`config.mk`:
```
export PLATFORM = ihp-sg13g2
export DESIGN_NAME = i2c_response_packet_fifo
export DESIGN_NICKNAME = d
export VERILOG_FILES = /design/src/rtl/i2c_response_packet_fifo.sv
export SDC_FILE = /design/constraint.sdc
export NUM_CORES = 1
export LEC_CHECK = 0
export BUFFER_PORTS_ARGS = -buffer_cell sg13g2_buf_4
export CORE_AREA = 20 20 306 309
export CTS_BUF_LIST = sg13g2_buf_8
export DETAILED_ROUTE_END_ITERATION = 10
export DIE_AREA = 0 0 326 329
export GPL_TIMING_DRIVEN = 0
export PLACE_DENSITY = 0.95
export SLEW_MARGIN = 20
export SYNTH_ARGS = -nofsm -noshare
export SYNTH_HDL_FRONTEND = slang
export SYNTH_SLANG_ARGS = --single-unit
```
`constraint.sdc`:
```
create_clock -name clk_i -period 4.8 [get_ports clk_i]
set_input_delay 0.72 -clock clk_i [delete_from_list [all_inputs] [get_ports clk_i]]
set_output_delay 0.72 -clock clk_i [all_outputs]
set_load 0.02 [all_outputs]
```
`src/rtl/i2c_response_packet_fifo.sv`:
```
// Packet-committing response byte FIFO: the I2C controller writes bytes speculatively and
// then commits or aborts them; the reader sees only committed bytes, each with a last-byte marker.
module i2c_response_packet_fifo #(
    parameter int DEPTH_LOG2 = 6
) (
    input  logic                  clk_i,
    input  logic                  rst_n_i,
    input  logic [7:0]            wr_dat_i,
    input  logic                  wr_i,
    input  logic                  packet_i,
    input  logic                  abort_i,
    output logic                  full_o,
    output logic [7:0]            rd_dat_o,
    output logic                  rd_last_o,
    input  logic                  rd_i,
    output logic                  empty_o,
    output logic [DEPTH_LOG2:0]   pkt_count_o,
    output logic [7:0]            drop_count_o
);

    localparam int AW    = DEPTH_LOG2;
    localparam int PW    = DEPTH_LOG2 + 1;
    localparam int DEPTH = 1 << DEPTH_LOG2;
    localparam logic [PW-1:0] DEPTH_P = {1'b1, {AW{1'b0}}};

    logic [8:0]    r_mem [DEPTH];
    logic [PW-1:0] r_wr_ptr;
    logic [PW-1:0] r_cmt_ptr;
    logic [PW-1:0] r_rd_ptr;
    logic          r_ovf;
    logic [PW-1:0] r_pkt_count;
    logic [7:0]    r_drop_count;

    logic          w_full;
    logic          w_empty;
    logic          w_commit;
    logic          w_wr_ok;
    logic          w_wr_ovf;
    logic          w_ovf_eff;
    logic [PW-1:0] w_wr_ptr_inc;
    logic          w_cmt_ok;
    logic          w_drop;
    logic          w_rd_ok;
    logic [8:0]    w_head;
    logic          w_pop_last;
    logic [AW-1:0] w_last_idx;
    logic [PW-1:0] w_pkt_nxt;

    // Uncommitted bytes occupy space, so fullness is measured from the speculative pointer.
    assign w_full       = (r_wr_ptr - r_rd_ptr) == DEPTH_P;
    assign w_empty      = (r_cmt_ptr == r_rd_ptr);
    assign w_commit     = packet_i & ~abort_i;
    assign w_wr_ok      = wr_i & ~w_full & ~abort_i;
    assign w_wr_ovf     = wr_i & w_full & ~abort_i;
    // A byte lost in the commit cycle itself also spoils the packet.
    assign w_ovf_eff    = r_ovf | w_wr_ovf;
    assign w_wr_ptr_inc = w_wr_ok ? (r_wr_ptr + {{AW{1'b0}}, 1'b1}) : r_wr_ptr;
    assign w_cmt_ok     = w_commit & ~w_ovf_eff & (w_wr_ptr_inc != r_cmt_ptr);
    assign w_drop       = w_commit & w_ovf_eff;
    assign w_rd_ok      = rd_i & ~w_empty;
    assign w_head       = r_mem[r_rd_ptr[AW-1:0]];
    assign w_pop_last   = w_rd_ok & w_head[8];
    assign w_last_idx   = r_wr_ptr[AW-1:0] - {{(AW-1){1'b0}}, 1'b1};

    assign full_o       = w_full;
    assign empty_o      = w_empty;
    assign rd_dat_o     = w_empty ? 8'h00 : w_head[7:0];
    assign rd_last_o    = w_empty ? 1'b0 : w_head[8];
    assign pkt_count_o  = r_pkt_count;
    assign drop_count_o = r_drop_count;

    // Packet counter next value; a commit and a last-byte pop in one cycle cancel out.
    always_comb begin
        w_pkt_nxt = r_pkt_count;
        case ({w_cmt_ok, w_pop_last})
            2'b10:   w_pkt_nxt = r_pkt_count + {{AW{1'b0}}, 1'b1};
            2'b01:   w_pkt_nxt = r_pkt_count - {{AW{1'b0}}, 1'b1};
            default: w_pkt_nxt = r_pkt_count;
        endcase
    end

    // Byte storage (not reset); a commit without a same-cycle byte marks the previous byte last.
    always_ff @(posedge clk_i) begin
        if (w_wr_ok) begin
            r_mem[r_wr_ptr[AW-1:0]] <= {packet_i, wr_dat_i};
        end
        if (w_cmt_ok && !w_wr_ok) begin
            r_mem[w_last_idx][8] <= 1'b1;
        end
    end

    // Pointers, overflow flag and counters.
    always_ff @(posedge clk_i or negedge rst_n_i) begin
        if (!rst_n_i) begin
            r_wr_ptr     <= {PW{1'b0}};
            r_cmt_ptr    <= {PW{1'b0}};
            r_rd_ptr     <= {PW{1'b0}};
            r_ovf        <= 1'b0;
            r_pkt_count  <= {PW{1'b0}};
            r_drop_count <= 8'h00;
        end else begin
            if (abort_i) begin
                r_wr_ptr <= r_cmt_ptr;
                r_ovf    <= 1'b0;
            end else if (w_drop) begin
                r_wr_ptr <= r_cmt_ptr;
                r_ovf    <= 1'b0;
                if (r_drop_count != 8'hFF) begin
                    r_drop_count <= r_drop_count + 8'h01;
                end else begin
                    r_drop_count <= r_drop_count;
                end
            end else begin
                r_wr_ptr <= w_wr_ptr_inc;
                if (w_wr_ovf) begin
                    r_ovf <= 1'b1;
                end else begin
                    r_ovf <= r_ovf;
                end
                if (w_cmt_ok) begin
                    r_cmt_ptr <= w_wr_ptr_inc;
                end else begin
                    r_cmt_ptr <= r_cmt_ptr;
                end
            end
            if (w_rd_ok) begin
                r_rd_ptr <= r_rd_ptr + {{AW{1'b0}}, 1'b1};
            end else begin
                r_rd_ptr <= r_rd_ptr;
            end
            r_pkt_count <= w_pkt_nxt;
        end
    end

endmodule

```
# After elaboration in Yosys (flattened, before gate mapping)
# Memories as Yosys holds them, arrays and structs flattened.
# Index checks and enable logic that the tools add are counted.
# Widths: inputs -> output; s select.
dict set report word_totals {
  ram_bits 576
  n_memories 1
  in_bits 14
  reg_bits 37
}
dict set report op_classes {
  n_reduce_logical 7
  n_eq_ne 6
  addsub 7
  n_bitwise 16
  muxes 16
}
# memory depth width read_ports rd_clocked_by_memory_dff wr line
set mem_list {}
lappend mem_list {r_mem 64 9 1 0 1 26} ;# logic [8:0] r_mem [DEPTH];
# operator n
set op_table {}
lappend op_table {{$add 7x1->7 const B} 3}
lappend op_table {{$mux 7} 3}
lappend op_table {{$pmux 7 s2} 1}
lappend op_table {{$and 1x1->1} 10}
lappend op_table {{$mux 9} 1}
lappend op_table {{$reduce_or 9->1} 1}
lappend op_table {{$add 8x1->8 const B} 1}
lappend op_table {{$mux 1} 8}
lappend op_table {{$mux 8} 1}
lappend op_table {{$ne 8x8->1 const B} 1}
lappend op_table {{$eq 7x7->1} 1}
lappend op_table {{$eq 7x7->1 const B} 1}
lappend op_table {{$ne 7x7->1} 1}
lappend op_table {{$sub 7x1->7 const B} 1}
lappend op_table {{$sub 7x7->7} 1}
lappend op_table {{$mux 6} 1}
lappend op_table {{$reduce_and 3->1} 2}
lappend op_table {{$sub 6x1->6 const B} 1}
lappend op_table {{$not 1->1} 5}
lappend op_table {{$reduce_bool 3->1} 1}
lappend op_table {{$eq 2x1->1 const B} 1}
lappend op_table {{$eq 2x2->1 const B} 1}
lappend op_table {{$mux 2} 1}
lappend op_table {{$reduce_bool 2->1} 1}
lappend op_table {{3 further kinds} 3}

# Depth between registers and ports, before layout
# Gate-level depths: netlist (run 1).
dict set report depth {
  word_depth 13
  depth_mapped 17
  ltp_nobuf 9
}

# Worst setup path after synthesis (run 1)
# OpenSTA, ideal clock, no wires.
dict set report synth_timing {
  kind {reg-to-output}
  start {register r_rd_ptr[0]}
  end {output rd_dat_o[0]}
  n_path_buf 5
  stages_incl_launch_ff 10
  required_ns 4.080
  slack_ns 2.161
  arrival_time_ns 1.919
  cell_sequence {dfrbpq_1 > buf_8 > buf_2 > buf_1 > buf_1 > buf_1 > mux4_1 > mux4_1 > mux4_1 > nor2b_1}
}
dict set report synth_via {
  elab_chain_cells 2
  word_cells_on_any_way 3
  cone_classes {eq/ne (1); mux (1); memory (1)}
}
# element line
set synth_lines {}
lappend synth_lines {{start, declared} 29} ;# logic [PW-1:0] r_rd_ptr;
lappend synth_lines {{start signal, assigned} 97} ;# r_rd_ptr <= {PW{1'b0}};
lappend synth_lines {{start signal, assigned} 127} ;# r_rd_ptr <= r_rd_ptr + {{AW{1'b0}}, 1'b1};
lappend synth_lines {{start signal, assigned} 129} ;# r_rd_ptr <= r_rd_ptr;
lappend synth_lines {{$mem_v2 64x9 or $eq 7x7->1 (tied branches)} --}
lappend synth_lines {{$mux 8 (*)} 67} ;# assign rd_dat_o = w_empty ? 8'h00 : w_head[7:0];
lappend synth_lines {{end, declared} 13} ;# output logic [7:0] rd_dat_o,
# Every way passes the cells marked *; elsewhere a longest branch is shown, timed or not.

# Worst setup path after layout (run 1)
dict set report layout_timing {
  start {register r_rd_ptr[0]}
  end {output rd_dat_o[2]}
}
# Same word-level chain as after synthesis.

==> results of run 1 <==
sequential cells by signal, summed over array words and instances (netlist names):
name and count:
drop_count_o 8, r_mem 576, r_rd_ptr 7, pkt_count_o 7, r_ovf 1, r_cmt_ptr 7, r_wr_ptr 7
cell usage after synthesis, types with 13 or more instances:
cell type / number / area [µm²]
dfrbpq_1: 613 / 30000
mux2_1: 600 / 10900
mux4_1: 183 / 6970
buf_1: 146 / 1060
buf_4: 74 / 1070
a221oi_1: 53 / 769
a21oi_1: 46 / 417
nor2_1: 34 / 247
buf_2: 33 / 299
xnor2_1: 30 / 435
nand4_1: 29 / 316
o21ai_1: 28 / 254
buf_8: 25 / 590
nor3_1: 19 / 172
nand2_1: 16 / 116
xor2_1: 16 / 232
inv_1: 15 / 81.6
nand3_1: 15 / 136
nor2b_1: 13 / 118
routing by layer:
metal / up-vias / global-route usage / routed length (µm)
Metal5: - / 0.000317 / 247
Metal3: 1284 / 0.209 / 49200
Metal2: 10100 / 0.381 / 62000
Metal1: 9502 / - / -
Metal4: 35 / 0.0279 / 13100
cell families after synthesis:
| group | share of synthesized area |
|---|---|
| compound gates | 0.0308 |
| xor+xnor | 0.0121 |
| buf+inv | 0.0565 |
| flops | 0.545 |
| mux | 0.324 |
| other cells | 0.000132 |
| simple gates | 0.0310 |
area by class of cell:
cell class / instances / area share
clock buffer: 97 / 0.0363
sequential: 613 / 0.476
timing repair buffer: 182 / 0.0242
clock inverter: 2 / 0.000201
multi-input combinational: 1158 / 0.348
tie: 576 / 0.0663
inverter: 16 / 0.00141
buffer: 278 / 0.0479
worst max-delay path, delay by kind of cell, from the launching register on:
family | cells | cell delay [ps]
AND/OR/NAND/NOR | 1 | 260
multiplexers | 3 | 770
flip-flops | 1 | 190
buffers and inverters | 8 | 2130
power by group through the flow:
stage                     clock network [mW]  logic [mW]  registers [mW]
after floorplan                            0        3.39            8.33
after global placement                     0        4.27            8.39
after detailed placement                   0        4.51            8.44
after CTS                               2.73        4.56            8.38
after global routing                    2.90        4.79            8.43
final                                   2.77        4.62            8.39
per-stage QoR:
stage                util  power, mW
floorplan               -       11.7
global placement    0.737       12.7
detailed placement  0.751       13.0
CTS                 0.779       15.7
global route        0.779       16.1
finish              0.779       15.8
worst max path at each step:
stage                            from           to  slack [ps]  depth (start not counted)
after detailed placement  r_rd_ptr[0]  rd_dat_o[2]         790                         12
after global routing      r_rd_ptr[0]  rd_dat_o[4]         200                         12
final                     r_rd_ptr[0]  rd_dat_o[2]         370                         12
after global placement    r_rd_ptr[0]  rd_dat_o[4]        1280                         10
after floorplan           r_rd_ptr[0]  rd_dat_o[0]        2160                          9
after CTS                 r_rd_ptr[0]  rd_dat_o[4]         370                         12
==> flow_summary.yaml, run 1 <==
run_status:
  status: "finished with violations"
  violations: "max-fanout violations"
placed_design:
  post-dp-hpwl_mm: 93.6
  portBuffers: 28
  placed_area_um2: 60800
  placed_cells: 2823
  detailedPlace.worstSlack_ps: 794
  gp_congestion: 0.500
die:
  rows: 75
  die_y_um: 329
  io_pins: 40
  start_util: 0.680
  core_area_um2: 81000
  dieArea_um2: 107000
  tapCellCount: 0
  die_w_um: 326
worst_hold_path:
  min_from: "drop_count_o[2]"
  whs_path_depth: 1
  hold_path.class: "flop to flop"
  whs_endpoint: "drop_count_o[2]"
power:
  p_leak_nw: 1600
  power_switching_mw: 3.58
  comb_power_share: 0.293
  power_frac_seq: 0.532
  power.internal_mw: 12.2
  power.density_nw_per_um2: 250
  sw_frac_of_total: 0.227
  peakVddDrop_v: 0.00400
  clkPwrFrac: 0.175
routing:
  vias: 20900
  drt-vias-per-instance: 7.14
  antenna_left: 0
  wl_mm: 125
  detail_route.wl_per_cell_um: 42.6
  drc: 0
  dr.first_iter.drc_count: 1763
  drt_first_pass_iters: 5
setup_path:
  crit_type: "flop to primary output"
  timing.rr.start: "r_rd_ptr[1]"
  r2r_setup_slack_ps: 1550
  arrival_ps: 3710
  worstPathRequired_ps: 4080
  cp_common_cell: "buf_1"
  crit_path_top_delay_cell: "buf_1"
  path_cells: "buf_8 > buf_1 > buf_2 > buf_1 > buf_1 > buf_2 > buf_1 > mux4_1 > mux4_1 > mux4_1 > nor2b_1 > buf_4"
  reg2reg_to: "r_mem[25][4]"
  max_stage_delay_ps: 530
  path_max_fanout: 8
  start_kind: "flop"
  cp-end-kind: "primary output"
  r2r_cells: 19
global_route:
  grt_overflow_total: 0
  grt_pass1_vias: 20900
  grt_pass1_wl_mm: 179
  antenna_found_initial: 0
  grt_max_degree: 17
  grt_usage: 0.149
yosys:
  ys.flop_type: "dfrbpq_1"
  yosysSeqAreaShare: 0.545
  yosysWarnings: 1
  synth-seq-cells: 613
  syn_avg_cell_area_um2: 26.7
  synth_cells: 2066
  syn_area_um2: 55100
  synth.distinct_cells: 34
final_layout:
  fillers: 2669
  area_delta_synth_final_pct: 14.5
  nNetsFinal: 2933
  finalInstanceArea_um2: 63100
  seq_area_um2: 30000
  antenna_cells: 0
  drive_above_1_share: 0.0914
  most-common-layout-cells: "613 x dfrbpq_1, 600 x mux2_1, 576 x tiehi"
  mostFrequentLayoutCell: "dfrbpq_1"
  multiInputGateArea_um2: 21900
  instances_no_fill: 2922
timing:
  hold_slack_ps: 294
  setup-tns-final_ps: 0
  period_needed_ps: 4430
  worst_pin_slew_ps: 633
  setup_violations: 0
  slew_headroom: 0.748
  fmax_ghz: 0.226
  finClkSkew_ps: 13.1
  fin_crit_sh: 0.924
  slew_viol_final: 0
  worst_slack_ps: 366
  final-hold-violation-count: 0
  rsz0062_at_grt: "false"
  drv_fanout: 1
clock_tree:
  clk_pin_slew_ps: 30
  cts_made_buffers: 94
  cts_buffer_depth: 3
  clk_latency_ps: 360
  cts_tree: "built"
  cts-root-buf: "buf_8"
  cts_setup_buffers: 0
  cts_hold_buf: 0
  cts_htree_levels: 4
  cts.sinks: 613
  ctsResizeCount: 0
run:
  cap_viol_max_count: 0
No activity file was read; power rests on OpenSTA's default activity.
==> inputs of run 2 (changes only) <==
CORE_AREA = 20 20 317 320   (was 20 20 306 309)
DIE_AREA = 0 0 337 340   (was 0 0 326 329)
PLACE_DENSITY = 0.83   (was 0.95)
clock period = 4.5 ns   (was 4.8 ns; I/O delays follow)
==> run 2 against run 1 <==
  * The run still ends with max-fanout violations unresolved
  * Sequential power rose by 6.3%
  * Count of clock-buffer cells in the layout grew 1
  * Setup slack worse by 7.2 ps
  * Die area increased by 6.8%
  * Clock skew grew 19 ps
  * Critical path type unchanged
  * Critical endpoint is now rd_dat_o[6]
  * Largest power group unchanged
==> flow_summary.yaml, run 2 (synthesis results as in run 1) <==
run_status:
  status: "finished with violations"
  violations: "max-fanout violations"
timing:
  finClkSkew_ps: 31.6
  setup_violations: 0
  worst_pin_slew_ps: 593
  slew_viol_final: 0
  worst_slack_ps: 359
  hold_slack_ps: 286
  drv_fanout: 1
  fin_crit_sh: 0.920
  fmax_ghz: 0.241
  final-hold-violation-count: 0
  setup-tns-final_ps: 0
  period_needed_ps: 4140
  slew_headroom: 0.764
  rsz0062_at_grt: "false"
clock_tree:
  cts-root-buf: "buf_8"
  clk_latency_ps: 400
  cts_tree: "built"
  cts_hold_buf: 0
  cts_made_buffers: 94
  ctsResizeCount: 0
  clk_pin_slew_ps: 40
  cts.sinks: 613
  cts_htree_levels: 4
  cts_buffer_depth: 3
  cts_setup_buffers: 0
setup_path:
  max_stage_delay_ps: 520
  crit_path_top_delay_cell: "buf_1"
  crit_buf_inv: 7
  crit_family: "buffers and inverters"
  path_max_fanout: 8
  crit_type: "flop to primary output"
  timing.rr.start: "r_rd_ptr[0]"
  start_kind: "flop"
  path_cells: "buf_8 > buf_1 > buf_2 > buf_1 > buf_1 > buf_1 > mux4_1 > mux4_1 > mux2_1 > nor2_1 > nor3_1 > buf_4"
  r2r_cells: 18
  arrival_ps: 3470
  cp-end-kind: "primary output"
  crit_start: "r_rd_ptr[0]"
  r2r_setup_slack_ps: 1250
  cp_common_cell: "buf_1"
  worstPathRequired_ps: 3830
  reg2reg_to: "r_mem[30][8]"
die:
  core_area_um2: 87500
  tapCellCount: 0
  start_util: 0.630
  io_pins: 40
  rows: 78
  die_y_um: 340
  die_w_um: 337
  dieArea_um2: 115000
routing:
  wl_metal2_mm: 60.7
  drt_first_pass_iters: 6
  vias: 19800
  dr.first_iter.drc_count: 1405
  antenna_left: 0
  detail_route.wl_per_cell_um: 40.9
  drc: 0
  routed-wl-metal4_mm: 8.72
  metal3WireLength_mm: 49.8
  drt-vias-per-instance: 6.78
  wl_mm: 119
global_route:
  grt_busiest_layer: "Metal2"
  antenna_found_initial: 0
  metal2_usage: 0.334
  grt_max_degree: 17
  grt_overflow_total: 0
  use_metal3: 0.203
  grt_pass1_vias: 20300
  grt_usage: 0.134
  grtUsagemetal4: 0.0146
  grt_pass1_wl_mm: 172
run:
  cap_viol_max_count: 0
final_layout:
  mostFrequentLayoutCell: "dfrbpq_1"
  drive_above_1_share: 0.0938
  largest_reg_flops: 576
  antenna_cells: 0
  area_delta_synth_final_pct: 14.6
  nNetsFinal: 2933
  post-route-util: 0.722
  regMostFlops: "r_mem"
  most-common-layout-cells: "613 x dfrbpq_1, 600 x mux2_1, 576 x tiehi"
worst_hold_path:
  min_from: "drop_count_o[5]"
  hold_path.class: "flop to flop"
  whs_path_depth: 1
  whs_endpoint: "drop_count_o[5]"
power:
  p_leak_nw: 1940
  power.density_nw_per_um2: 266
  peakVddDrop_v: 0.00429
placed_design:
  gp_congestion: 0.486
  detailedPlace.worstSlack_ps: 526
  portBuffers: 28
  post-dp-hpwl_mm: 92.9
run 2: cell count changes in the layout (fill, tap and decap cells not counted), sizes merged:
cell,before,now
inv,18,16
buf,557,558
run 2: report_power, final:
part / internal [mW] / total, mW / switching [mW]
Sequential: 8.61 / 8.92 / 0.315
Combinational: 2.81 / 4.89 / 2.08
Clock: 1.60 / 2.96 / 1.36
Total: 13.0 / 16.8 / 3.75
run 2: metal layers:
metal	vias to the layer above	share of wire
Metal1	9465	-
Metal2	9503	0.51
Metal3	805	0.42
Metal4	26	0.073
Metal5	-	0.00096
run 2: final cells by class:
cell class,instances,area [µm²]
tie cells,576,4180
flip-flops and latches,613,30000
multi-input cells,1158,21900
repair buffers,182,1540
fillers,3510,24400
plain buffers,278,3020
inverters,16,88.9
clock buffers,98,2310
run 2: metrics by stage:
step,cell area (µm²),total power [mW],instances
final,63100,16.8,2921
after floorplan,59300,12.5,2641
after global routing,63100,17.2,2921
after detailed placement,60800,13.8,2823
after global placement,59700,13.6,2669
after CTS,63100,16.7,2921
run 2: worst max path at each step:
| stage | cells past startpoint | slack [ps] | endpoint |
|---|---|---|---|
| 2_1_floorplan | 9 | 1910 | rd_dat_o[0] |
| 3_3_place_gp | 10 | 1030 | rd_dat_o[4] |
| 3_5_place_dp | 12 | 530 | rd_dat_o[5] |
| 4_1_cts | 12 | 80 | rd_dat_o[5] |
| 5_1_grt | 12 | 30 | rd_dat_o[5] |
| 6_report | 12 | 360 | rd_dat_o[6] |
run 2: worst reg2reg max path: stages, from the launching register on:
cell      delay, ps
dfrbpq_1        190
buf_8            80
buf_1           350
xor2_1          210
or3_1           180
buf_8            90
o21ai_1         230
a221oi_1        160
nor3_1          160
and4_1          170
buf_2            90
buf_8            70
buf_1           160
o21ai_1         110
buf_4           110
buf_8            80
buf_1           170
a221oi_1        280
mux2_1          210
==> inputs of run 3 (changes only) <==
CORE_AREA = 20 20 286 355   (was 20 20 317 320)
DIE_AREA = 0 0 306 375   (was 0 0 337 340)
GPL_TIMING_DRIVEN = not set   (was 0)
PLACE_DENSITY = not set   (was 0.83)
PLACE_DENSITY_LB_ADDON = 0.1   (was not set)
==> run 3 against run 2 <==
  * The flow still finishes with violations (max-fanout violations)
  * Largest cell class unchanged
  * Combinational power shrank 12%
  * Flip-flop and latch count did not move
  * Register-to-register slack got worse by 340 ps
  * Final cell count shrank 6.7%
  * Critical path depth fell by 2
  * Die area up 0.15%
  * Highest routed layer unchanged
==> flow_summary.yaml, run 3 (synthesis results as in run 1) <==
worst_hold_path:
  hold_path.class: "flop to flop"
die:
  die_y_um: 375
  tapCellCount: 0
  core_area_um2: 87300
  die_w_um: 306
  io_pins: 40
  dieArea_um2: 115000
  rows: 87
  start_util: 0.631
final_layout:
  regMostFlops: "r_mem"
  largest_reg_flops: 576
  area_delta_synth_final_pct: 10.3
  mostFrequentLayoutCell: "dfrbpq_1"
  drive_above_1_share: 0.0539
  most-common-layout-cells: "613 x dfrbpq_1, 600 x mux2_1, 576 x tiehi"
  instances_no_fill: 2725
  nNetsFinal: 2737
  antenna_cells: 0
clock_tree:
  cts_setup_buffers: 0
  clk_latency_ps: 370
  cts_tree: "built"
  cts.sinks: 613
  cts_made_buffers: 94
  clk_pin_slew_ps: 30
  cts-root-buf: "buf_8"
  cts_htree_levels: 4
  cts_hold_buf: 0
  ctsResizeCount: 0
  cts_buffer_depth: 3
setup_path:
  path_max_fanout: 8
  worstPathRequired_ps: 3830
  crit_type: "flop to primary output"
  cp-end-kind: "primary output"
  start_kind: "flop"
  arrival_ps: 3130
routing:
  vias: 18000
  wl_mm: 99.9
  highest_layer: "Metal5"
  routed-wl-metal4_mm: 2.90
  drc: 0
  dr.first_iter.drc_count: 947
  drt-vias-per-instance: 6.60
  drt_first_pass_iters: 5
  wl_metal2_mm: 53.9
  antenna_left: 0
  detail_route.wl_per_cell_um: 36.6
  metal3WireLength_mm: 43.0
global_route:
  grt_usage: 0.112
  grt_pass1_wl_mm: 148
  antenna_found_initial: 0
  grt_max_degree: 17
  grt_pass1_vias: 19100
  grt_overflow_total: 0
placed_design:
  post-dp-hpwl_mm: 75.8
  placed_cells: 2627
  gp_congestion: 0.487
  portBuffers: 39
timing:
  slew_headroom: 0.525
  fmax_ghz: 0.263
  fin_crit_sh: 0.845
  worst_pin_slew_ps: 1190
  slew_viol_final: 0
  setup_violations: 0
  drv_fanout: 1
  hold_slack_ps: 281
  rsz0062_at_grt: "false"
  period_needed_ps: 3800
  finClkSkew_ps: 13.5
  setup-tns-final_ps: 0
  final-hold-violation-count: 0
power:
  p_leak_nw: 2050
  power.density_nw_per_um2: 267
  peakVddDrop_v: 0.00299
run:
  cap_viol_max_count: 0
run_status:
  violations: "max-fanout violations"
  status: "finished with violations"
-- run 3: cell types whose count changed in the layout (fill, tap and decap cells not counted), sizes merged --
cell  before  now
buf      558  362
-- run 3: area by class of cell --
cell class,instances,area (µm²)
clock buffer,98,2310
multi-input combinational,1158,21900
inverter,16,88.9
tie,576,4180
fill,3567,26500
timing repair buffer,264,2200
sequential,613,30000
-- run 3: critical path, stage by stage (launching register included) --
cell and delay, ps:
dfrbpq_1 270, buf_1 270, buf_1 220, buf_1 330, buf_1 440, mux4_1 290
mux4_1 250, mux2_1 130, nor2_1 40, nor3_1 290, buf_4 210
-- run 3: worst paths after layout --
check	start	cells after the start	slack (ps)	to
min in group asynchronous	rst_n_i	1	500	r_wr_ptr[1]
hold / removal	pkt_count_o[6]	1	280	pkt_count_o[6]
setup reg to reg	r_wr_ptr[1]	11	910	r_mem[42][0]
hold reg to reg	pkt_count_o[6]	1	280	pkt_count_o[6]
max in group asynchronous	rst_n_i	4	3260	r_rd_ptr[5]
setup / recovery	r_rd_ptr[0]	10	700	rd_dat_o[1]
-- run 3: stage by stage --
stage	instance area [µm²]	utilization	total power [mW]	worst slack (ps)
floorplan	59300	-	12.5	1910
global route	60700	0.696	16.7	507
global placement	58400	0.669	13.3	800
finish	60700	0.696	16.2	699
CTS	60700	0.696	16.2	659
detailed placement	58400	0.669	13.3	691
-- run 3: power by group --
part | internal, mW | switching (mW) | total, mW
Clock | 1.60 | 1.34 | 2.95
Sequential | 8.61 | 0.375 | 8.99
Combinational | 2.58 | 1.73 | 4.31
Total | 12.8 | 3.45 | 16.2
-- run 3: routing by layer --
| layer | track usage | vias up |
|---|---|---|
| Metal4 | 0.00220 | 10 |
| Metal2 | 0.279 | 8512 |
| Metal1 | - | 9053 |
| Metal3 | 0.175 | 418 |
| Metal5 | 0.000358 | - |
